[src/rtl/mem_port_arbiter.sv]
// mem_port_arbiter: shares one single-ported memory between the fetch and
// load/store requesters with round-robin grant and a hung-memory watchdog.
//
// Ports:
//   clk, rst          clock; asynchronous active-low reset
//   if_req/if_addr    fetch request (level, held until if_done)
//   if_done/if_rdata  fetch completion pulse and held fetched word
//   d_req/d_we/d_be   data request, store flag, store byte enables
//   d_addr/d_wdata    data address and store data
//   d_done/d_rdata    data completion pulse and held load word
//   err               pulses with a done when the watchdog aborted it
//   m_req/m_we/m_be   registered memory request, write strobe, enables
//   m_addr/m_wdata    memory address and write data, stable while m_req
//   m_rdata/m_ready   memory read data and completion handshake
module mem_port_arbiter #(
    parameter int W           = 32,
    parameter int TIMEOUT_CYC = 255,
    parameter int CNT_W       = 8
) (
    input  logic           clk,
    input  logic           rst,
    input  logic           if_req,
    input  logic [W-1:0]   if_addr,
    output logic           if_done,
    output logic [W-1:0]   if_rdata,
    input  logic           d_req,
    input  logic           d_we,
    input  logic [W/8-1:0] d_be,
    input  logic [W-1:0]   d_addr,
    input  logic [W-1:0]   d_wdata,
    output logic           d_done,
    output logic [W-1:0]   d_rdata,
    output logic           err,
    output logic           m_req,
    output logic           m_we,
    output logic [W/8-1:0] m_be,
    output logic [W-1:0]   m_addr,
    output logic [W-1:0]   m_wdata,
    input  logic [W-1:0]   m_rdata,
    input  logic           m_ready
);

    typedef enum logic [1:0] {S_IDLE, S_BUSY, S_DONE} state_e;
    typedef enum logic {G_FETCH, G_DATA} grant_e;

    localparam logic [CNT_W-1:0] TO_LIM = CNT_W'(TIMEOUT_CYC);
    localparam bit               WD_EN  = (TIMEOUT_CYC != 0);

    state_e           state_q;
    grant_e           gnt_q;
    grant_e           last_q;
    logic [CNT_W-1:0] cnt_q;
    logic             if_done_q, d_done_q, err_q;
    logic             m_req_q, m_we_q;
    logic [W/8-1:0]   m_be_q;
    logic [W-1:0]     m_addr_q, m_wdata_q;
    logic [W-1:0]     if_rdata_q, d_rdata_q;

    grant_e           gnt_d;
    logic [CNT_W-1:0] cnt_d;
    logic             timeout_d;

    // Data wins only when fetch is idle or fetch held the last grant.
    assign gnt_d = (d_req && (!if_req || last_q == G_FETCH)) ? G_DATA
                                                              : G_FETCH;

    // Compare the incremented count so the abort lands in the
    // TIMEOUT_CYC-th BUSY cycle.
    assign cnt_d     = cnt_q + CNT_W'(1);
    assign timeout_d = WD_EN && (cnt_d == TO_LIM);

    always_ff @(posedge clk or negedge rst) begin
        if (!rst) begin
            state_q    <= S_IDLE;
            gnt_q      <= G_FETCH;
            last_q     <= G_DATA;
            cnt_q      <= '0;
            if_done_q  <= 1'b0;
            d_done_q   <= 1'b0;
            err_q      <= 1'b0;
            m_req_q    <= 1'b0;
            m_we_q     <= 1'b0;
            m_be_q     <= '0;
            m_addr_q   <= '0;
            m_wdata_q  <= '0;
            if_rdata_q <= '0;
            d_rdata_q  <= '0;
        end else begin
            if_done_q <= 1'b0;
            d_done_q  <= 1'b0;
            err_q     <= 1'b0;
            unique case (state_q)
                S_IDLE: begin
                    if (if_req || d_req) begin
                        gnt_q   <= gnt_d;
                        last_q  <= gnt_d;
                        cnt_q   <= '0;
                        m_req_q <= 1'b1;
                        if (gnt_d == G_DATA) begin
                            m_we_q    <= d_we;
                            m_be_q    <= d_we ? d_be : '1;
                            m_addr_q  <= d_addr;
                            m_wdata_q <= d_wdata;
                        end else begin
                            m_we_q    <= 1'b0;
                            m_be_q    <= '1;
                            m_addr_q  <= if_addr;
                            m_wdata_q <= '0;
                        end
                        state_q <= S_BUSY;
                    end
                end
                S_BUSY: begin
                    cnt_q <= cnt_d;
                    if (m_ready || timeout_d) begin
                        m_req_q <= 1'b0;
                        err_q   <= !m_ready;
                        if (gnt_q == G_DATA) begin
                            d_done_q <= 1'b1;
                            if (m_ready && !m_we_q) begin
                                d_rdata_q <= m_rdata;
                            end
                        end else begin
                            if_done_q <= 1'b1;
                            if (m_ready) begin
                                if_rdata_q <= m_rdata;
                            end
                        end
                        state_q <= S_DONE;
                    end
                end
                S_DONE: begin
                    state_q <= S_IDLE;
                end
                default: begin
                    state_q <= S_IDLE;
                end
            endcase
        end
    end

    assign if_done  = if_done_q;
    assign d_done   = d_done_q;
    assign err      = err_q;
    assign m_req    = m_req_q;
    assign m_we     = m_we_q;
    assign m_be     = m_be_q;
    assign m_addr   = m_addr_q;
    assign m_wdata  = m_wdata_q;
    assign if_rdata = if_rdata_q;
    assign d_rdata  = d_rdata_q;

endmodule
[config.mk]
export PLATFORM = ihp-sg13g2
export DESIGN_NAME = mem_port_arbiter
export DESIGN_NICKNAME = d
export VERILOG_FILES = /design/src/rtl/mem_port_arbiter.sv
export SDC_FILE = /design/constraint.sdc
export NUM_CORES = 1
export LEC_CHECK = 0
export BUFFER_PORTS_ARGS = -buffer_cell sg13g2_buf_2
export CORE_MARGIN = 20
export CORE_UTILIZATION = 32
export CTS_BUF_LIST = sg13g2_buf_16
export DETAILED_ROUTE_END_ITERATION = 10
export GPL_TIMING_DRIVEN = 0
export PLACE_DENSITY = 0.59
export SLEW_MARGIN = 20
export SYNTH_ARGS = -nofsm -noshare
export SYNTH_HDL_FRONTEND = slang
export SYNTH_SLANG_ARGS = --single-unit
[constraint.sdc]
create_clock -name clk -period 1.65 [get_ports clk]
set_clock_uncertainty 0.15 [all_clocks]
set_input_delay 0.4125 -clock clk [delete_from_list [all_inputs] [get_ports clk]]
set_output_delay 0.4125 -clock clk [all_outputs]
set_load 0.01 [all_outputs]
Word level (Yosys, flattened, before mapping)
Cells that the tools add are included.
W data, S select, Z words.
{ "classes": {"n_mul": 0, "mux": 22, "order_cmp": 0, "shifts": 0, "bitwise_logic": 2, "n_addsub": 1, "eq_ne": 4, "reduce_logical": 16, "div_mod_pow": 0} }
{ "ops": {"columns": ["operator", "count"], "rows": [
  ["$mux W32", 2],
  ["$pmux W8 S2", 1],
  ["$mux W1", 12],
  ["$add A8 B1 Y8 const B", 1],
  ["$eq A8 B8 Y1 const B", 1],
  ["$mux W4", 2],
  ["$mux W8", 1],
  ["$reduce_and A4 Y1", 2],
  ["$reduce_and A2 Y1", 3],
  ["$mux W2", 2],
  ["$ne A2 B2 Y1 const B", 2],
  ["$pmux W2 S2", 1],
  ["$logic_not A1 Y1", 3],
  ["$logic_or A1 B1 Y1", 3],
  ["$reduce_and A3 Y1", 1],
  ["$eq A2 B1 Y1 const B", 1],
  ["$logic_and A1 B1 Y1", 2],
  ["$logic_not A2 Y1", 1],
  ["$not A1 Y1", 2],
  ["$pmux W1 S2", 1],
  ["$reduce_bool A2 Y1", 1]
]} }
{ "totals": {"mem_bits_rw": 0, "input_bits": 138, "rom_bits": 0, "wordCells": 59, "mem_count": 0, "register_bits": 149, "latch_bits": 0, "out_inout_bits": 137} }

Longest topological paths before layout
Gate-level depths: netlist of run 1.
{ "logic_depth": {"word_depth": 5, "depth_mapped": 6, "ltp_nobuf": 4} }

Least setup slack after synthesis of run 1
No wires, ideal clock.
{ "synth_path": {"path_kind": "input -> register", "startpoint": "input port m_ready", "endpoint": "register d_rdata_q[10] (netlist: d_rdata[10])", "path_slack_ns": 0.393, "n_path_buf": 1, "setup_time_ns": 0.122, "required_ns": 1.378, "path_stages": 4, "arrival_ns": 0.985, "path_cell_list": "nand2_2 > nor3_2 > buf_8 > mux2_1"} }
{ "synth_between": {"elab_chain_cells": 2, "word_cells_on_any_way": 3, "cone_classes": "3 x reduce/logical"} }
{ "synth_lines": {"columns": ["element", "line_no", "source"], "rows": [
  ["start, declared", "40", "input logic m_ready"],
  ["$logic_or A1 B1 Y1 / $logic_and A1 B1 Y1 (equally long branches)", "115, 120", null],
  ["$reduce_and A4 Y1 (no line) (*)", null, null],
  ["end signal, assigned", "121", "d_rdata_q <= m_rdata;"],
  ["end, declared", "57", "logic [W-1:0] if_rdata_q, d_rdata_q;"]
]} }
Every way passes the cells marked *; elsewhere a longest branch is shown, timed or not.
A chain may end at the register's enable or synchronous reset.

Worst setup path after layout of run 1
{ "layout_path": {"startpoint": "register state_q[0]", "endpoint": "register d_rdata_q[2] (netlist: d_rdata[2])"} }
{ "layout_between": {"elab_chain_cells": 2} }
{ "layout_lines": {"columns": ["element", "line_no", "source"], "rows": [
  ["start, declared", "49", "state_e state_q;"],
  ["start signal, assigned", "74", "state_q <= S_IDLE;"],
  ["start signal, assigned", "110", "state_q <= S_BUSY;"],
  ["start signal, assigned", "129", "state_q <= S_DONE;"],
  ["$eq A2 B1 Y1", "92", "unique case (state_q)"],
  ["$reduce_and A4 Y1 (no line)", null, null]
]} }
No other way between the ends.

==> qor.txt, run 1 <==
===========================================================================================
Total of warnings raised by yosys                                                         1
Well Taps                                                                                 0
Violated checks                                                                max-fanout violations
Total nets after synthesis                                                              613
Post-detail-place hpwl                                                             22800 µm
Wire length of the first global-routing pass                                       41400 µm
Core Rows                                                                                47
Total count of hold-check failures in the final report                                    0
Final-report setup violation count                                                        0
Global-route usage over all layers                                                   0.0753
Status                                                                         complete, but fails checks
Max-fanout violation count                                                                1
Die X                                                                                223 µm
Critical path class                                                            register to register
Routed wirelength normalized by instance count                                      32.9 µm
Number of iterations in the first detailed-routing pass                                   4
DRT Wirelength                                                                     28500 µm
Cell at the root of the clock tree                                                   buf_16
Total grt overflow                                                                        0
Multi-input gate area                                                           0.00279 mm²
Layout cell share with drive strength beyond 1                                        0.412
Mapped Cells                                                                            475
FILL cells                                                                             1785
# IOs                                                                                   275
Diode insertion count for antenna repair                                                  0
Critical path peak fanout                                                                 8
Peak VDD IR                                                                         14.0 mV
Yosys top cell area share                                                             0.679
Period utilisation layout                                                             0.914
Number of port buffers                                                                  274
Primary flip-flop cell chosen by synthesis mapping                                 dfrbpq_1
R2r endpoint                                                                   d_rdata[2]$_DFFE_PN0P_
Routed Antenna Nets                                                                       0
Total of flip-flops plus latches after synthesis                                        149
R2R cell count                                                                            7
Power per cell area                                                             1060 mW/mm²
Number of buffers created by CTS                                                         49
Worst Hold Endpoint                                                            cnt_q[6]$_DFFE_PN0P_
Final standard cell area without fillers                                         0.0160 mm²
R2r setup slk                                                                        140 ps
Sinks on Clock Net                                                                      149
Number of cells in the design after placement                                           800
Path type of the worst min-delay path                                          register to register
Post-detailed-route DRC marker count                                                      0
Initial standard-cell utilization of the core                                         0.331
Critical R2R Launch                                                            state_q[0]$_DFFE_PN0P_
Count of vias placed by the detailed router                                            4762
Final #Nets                                                                             993
Placer's final routability congestion estimate                                        0.619
Vias per cell                                                                          5.51
Final Instance Count excl. Fillers                                                      864
Vertical extent of the die                                                           223 µm
Total number of H-tree levels                                                             5
Shortest clock period the worst path allows after layout                            1510 ps
Number of design-rule violations left by the first detailed-router iteration            192
Most common cell after layout, fill and taps aside                                    buf_2
Synth cell types                                                                         28
Startpoint of the most critical setup path                                     state_q[0]$_DFFE_PN0P_
TritonCTS clock tree                                                                   done
Buffer depth of the longest clock path                                                    3
Mean post-synth cell area                                                          22.6 µm²
Insertion delay to the later sink of the worst-skew pair                             280 ps
Cell area after synthesis                                                        0.0108 mm²
Cell count of the worst hold path                                                         2
Via count of the first global-routing pass                                             5335
Leakage power figure                                                                1180 nW
Worst-path clk slew                                                                   20 ps
Worst endpoint required time                                                        1660 ps
Arrival time worst endpoint                                                         1520 ps
Area overhead of the layout relative to synthesis                                     48.4%
Setup repair after global routing missed its margin                                   false
Sort of element at the end of the critical path                                    register
Area of all sequential standard cells                                           0.00730 mm²
Biggest area contributors in the synthesized netlist                           dfrbpq_1 68%, mux2_1 10%, a22oi_1 6.6%
Slew at the pin with the worst max-slew slack                                        325 ps
Number of buffers inserted by hold repair at cts                                          0
Post-placement cell area                                                         0.0136 mm²
Fmax achieved                                                                       663 MHz
Sequential fraction of the synthesis area                                             0.679
Number of antenna violations at the first check in global routing                         0
Highest-count cells in the layout ignoring fill and taps                       295 x buf_2, 149 x dfrbpq_1, 86 x inv_1
Nature of the critical path startpoint                                             register
Floorplan die area                                                               0.0499 mm²
Maximum number of pins on one net before global-route repair                             17
Headroom to the max-slew limit                                                        0.870
Min-Delay Startpoint                                                           cnt_q[6]$_DFFE_PN0P_
Final Max Slew Viols                                                                      0
Area of the core                                                                 0.0325 mm²
Cell taking the most area after synthesis                                          dfrbpq_1
Max Cap Violations                                                                        0
===========================================================================================
## metrics by stage
stage | util | total power, mW | hold slack (ps) | setup slack (ps) | setup TNS, ps
2_1_floorplan | - | 9.25 | 112 | 393 | 0
3_3_place_gp | 0.407 | 11.1 | 127 | -1060 | -146980
3_5_place_dp | 0.419 | 11.2 | 131 | -203 | -8320
4_1_cts | 0.490 | 17.1 | 132 | 3.48 | 0
5_1_grt | 0.491 | 17.7 | 136 | 8.08 | 0
6_report | 0.491 | 17.0 | 136 | 143 | 0
## critical path, cell delays in order (launching register included)
cell,delay (ps)
dfrbpq_1,210
nor2b_2,180
nand2_2,100
nor3_2,120
buf_8,110
buf_8,70
buf_1,220
mux2_1,220
## report_power, final
part	switching [mW]	internal (mW)	total, mW
Combinational	1.79	1.83	3.62
Clock	1.51	4.31	5.82
Sequential	0.505	7.03	7.54
## registers in the layout (all words and copies together) (netlist names), 2 cells and up
signal / count
d_rdata: 32
state_q: 2
m_be: 4
m_wdata: 32
m_addr: 32
cnt_q: 8
if_rdata: 32
## how the worst max path moves through the flow
stage | end | cells past startpoint | slack, ps
4_1_cts | d_rdata[30]$_DFFE_PN0P_ | 6 | 3
6_report | d_rdata[2]$_DFFE_PN0P_ | 7 | 140
2_1_floorplan | d_rdata[10]$_DFFE_PN0P_ | 4 | 390
5_1_grt | m_wdata[23]$_DFFE_PN0P_ | 9 | 8
3_3_place_gp | m_addr[18]$_DFFE_PN0P_ | 1 | -1060
3_5_place_dp | m_wdata[24]$_DFFE_PN0P_ | 9 | -200
## routing by layer
metal	GRT usage	routed length (µm)	up-vias
Metal2	0.156	12900	2195
Metal3	0.145	15400	42
Metal4	0	205	0
Metal1	-	-	2525
Metal5	0	0	-
## cell usage after synthesis, types with 4 or more instances
cell type and instances:
nand2_1 6, buf_2 18, nor2_1 12, inv_1 75, mux2_1 62, o21ai_1 35, dfrbpq_1 149, a21o_1 5
buf_1 4, a21oi_1 9, nor3_1 6, a22oi_1 65
## cell families (layout without fill, tap and decap cells)
family | count (synthesis) | in the layout | share of synthesized area
flops | 149 | 149 | 0.679
compound gates | 114 | 114 | 0.109
buf+inv | 100 | 489 | 0.0624
mux | 64 | 64 | 0.108
simple gates | 46 | 46 | 0.0390
xor+xnor | 2 | 2 | 0.00270
## what timing repair did
action | 4_1_cts | 5_1_grt
pin swaps | 0 | 1
gates resized for setup | 2 | 2
setup endpoints to repair | 26 | 70
setup buffers | 2 | 2
## cell type report
cell class / instances / area share
Buffer: 25 / 0.0165
Clock buffer: 49 / 0.139
Clock inverter: 11 / 0.00375
Inverter: 75 / 0.0256
Multi-Input combinational cell: 226 / 0.175
Sequential cell: 149 / 0.458
Timing Repair Buffer: 329 / 0.183
Note: power is estimated with default switching activity, not from simulation.
==> run 2, diff against run 1 <==
ABC_AREA = 1   (was unset)
==> qor.txt, run 2 <==
============================================================================================
Status                                                                          complete, but fails checks
Area of the core                                                                  0.0339 mm²
Worst-path clk slew                                                                    20 ps
Sort of element at the end of the critical path                                     register
Post-synthesis xor/xnor area fraction                                                0.00130
Setup ws final                                                                        107 ps
Maximum number of pins on one net before global-route repair                              17
Power per cell area                                                              1010 mW/mm²
Layout Utilization                                                                     0.484
Path type of the worst min-delay path                                           input pin to register
Leakage power figure                                                                 1220 nW
Final #Nets                                                                             1146
Count of vias placed by the detailed router                                             5454
Period utilisation layout                                                              0.935
Total of warnings raised by yosys                                                          1
Final Max Slew Viols                                                                       0
Most common cell after layout, fill and taps aside                                     buf_2
Number of antenna violations at the first check in global routing                          0
Number of iterations in the first detailed-routing pass                                    4
Nature of the critical path startpoint                                             input pin
Biggest area contributors in the synthesized netlist                            dfrbpq_1 65%, o21ai_1 11%, nand2_1 6.9%
Final-report setup violation count                                                         0
DRT Wirelength                                                                      30900 µm
Mean post-synth cell area                                                           18.0 µm²
Post-route worst hold slack                                                           129 ps
Max-fanout violation count                                                                 1
Core Rows                                                                                 48
Synth cell types                                                                          23
Placer's final routability congestion estimate                                         0.564
Sinks on Clock Net                                                                       149
FILL cells                                                                              1986
Mapped Cells                                                                             621
R2R cell count                                                                            11
Cell taking the most area after synthesis                                           dfrbpq_1
Post-detailed-route DRC marker count                                                       0
Max Cap Violations                                                                         0
Total nets after synthesis                                                               759
Well Taps                                                                                  0
Number of design-rule violations left by the first detailed-router iteration             194
Via count of the first global-routing pass                                              5849
Diode insertion count for antenna repair                                                   0
Die X                                                                                 227 µm
TritonCTS clock tree                                                                    done
Post-placement cell area                                                          0.0141 mm²
Vertical extent of the die                                                            227 µm
Place WS                                                                             -425 ps
Compound-gate portion of the synthesized area                                          0.150
Area overhead of the layout relative to synthesis                                      46.7%
Final standard cell area without fillers                                          0.0164 mm²
Critical path peak fanout                                                                  8
Largest family of logic cells by synthesized area                               compound AO/OA/AOI/OAI gates
Critical path class                                                             input pin to register
Vias per cell                                                                           5.36
Yosys top cell area share                                                              0.653
Headroom to the max-slew limit                                                         0.896
Sequential fraction of the synthesis area                                              0.653
Setup repair after global routing missed its margin                                    false
Floorplan die area                                                                0.0515 mm²
Number of buffers inserted by hold repair at cts                                           0
CP peak stage delay                                                                   170 ps
Commonest cells in the netlist                                                  149 x dfrbpq_1, 135 x o21ai_1, 117 x inv_1, 107 x nand2_1, 36 x a22oi_1
Fin Setup TNS                                                                           0 ps
Fmax achieved                                                                        648 MHz
Number of buffers created by CTS                                                          49
Routed wirelength normalized by instance count                                       30.4 µm
Global-route usage over all layers                                                    0.0792
Cell count of the worst hold path                                                          2
Highest-count cells in the layout ignoring fill and taps                        290 x buf_2, 149 x dfrbpq_1, 135 x o21ai_1
Initial standard-cell utilization of the core                                          0.330
Most frequent cell after synthesis                                                  dfrbpq_1
Primary flip-flop cell chosen by synthesis mapping                                  dfrbpq_1
Layout cell share with drive strength beyond 1                                         0.366
Total grt overflow                                                                         0
Post-detail-place hpwl                                                              24600 µm
Cell at the root of the clock tree                                                    buf_16
Routed Antenna Nets                                                                        0
Total of flip-flops plus latches after synthesis                                         149
Buffer depth of the longest clock path                                                     3
Basic-gate share of the synthesized area counting and, or, nand and nor cells         0.0973
Slew at the pin with the worst max-slew slack                                         261 ps
Peak VDD IR                                                                          12.2 mV
Violated checks                                                                 max-fanout violations
Shortest clock period the worst path allows after layout                             1540 ps
R2r setup slk                                                                         160 ps
Arrival time worst endpoint                                                          1550 ps
Total count of hold-check failures in the final report                                     0
Slowest stage cell, crit path                                                          buf_2
Portion of netlist area occupied by mux cells                                              0
Cell area after synthesis                                                         0.0112 mm²
Ordered cell list for the critical path                                         buf_2, inv_1, nand2b_1, nand2_2, nor2_2, inv_2, nor2_2, buf_8, buf_2, buf_8, buf_1, nand2_1, o21ai_1
Worst endpoint required time                                                         1650 ps
Number of port buffers                                                                   274
# IOs                                                                                    275
Total number of H-tree levels                                                              5
Insertion delay to the later sink of the worst-skew pair                              290 ps
Wire length of the first global-routing pass                                        44700 µm
============================================================================================
==> run 2: path summary, 6_finish.rpt <==
kind	endpoint	from
worst max-delay path	m_wdata[16]$_DFFE_PN0P_	d_req
worst min-delay path	err$_DFF_PN0_	m_ready
worst max register to register	m_wdata[16]$_DFFE_PN0P_	state_q[1]$_DFFE_PN0P_
worst min register to register	if_rdata[19]$_DFFE_PN0P_	if_rdata[19]$_DFFE_PN0P_
max in group asynchronous	m_wdata[28]$_DFFE_PN0P_	rst
min in group asynchronous	m_wdata[22]$_DFFE_PN0P_	rst
==> run 2: area by class of cell <==
type / count / area, µm² / share of cell area
multi-input combinational: 318 / 2780 / 0.169
inverter: 121 / 670 / 0.0408
clock buffer: 49 / 2220 / 0.135
sequential: 149 / 7300 / 0.445
timing repair buffer: 336 / 2940 / 0.179
clock inverter: 11 / 59.9 / 0.00365
buffer: 33 / 439 / 0.0268
==> run 2: routing by layer <==
| layer | up-vias | track usage | wire, µm |
|---|---|---|---|
| Metal3 | 65 | 0.130 | 13900 |
| Metal4 | 0 | 0 | 730 |
| Metal5 | - | 0 | 0 |
| Metal2 | 2500 | 0.194 | 16300 |
| Metal1 | 2889 | - | - |
==> run 2: metrics by stage <==
stage | std cells | total power [mW]
CTS | 1014 | 16.6
finish | 1017 | 16.5
detailed placement | 954 | 10.8
floorplan | 621 | 8.87
global route | 1017 | 17.2
global placement | 895 | 10.6
==> run 2: cells by family (layout without fill, tap and decap cells) <==
family | Yosys count | in the layout
DFF | 149 | 149
AOI/OAI and AO/OA | 177 | 177
and+or+nand+nor | 140 | 140
xor gates and xnor gates | 1 | 1
buffers and inverters | 154 | 550
==> run 2: what timing repair did <==
action                     in CTS  in global routing
pin swaps                       0                  1
setup endpoints to repair      24                 36
setup buffers                   0                  3
resized for setup               1                  3
==> run 2: power breakdown <==
part	internal, mW	switching [mW]
registers	6.96	0.465
logic	1.45	1.80
clock network	4.32	1.51
==> run 2: critical path: cells and delay by family <==
kind / cells / cell delay [ps]
compound gates: 1 / 50
buf+inv: 7 / 690
simple gates: 5 / 380
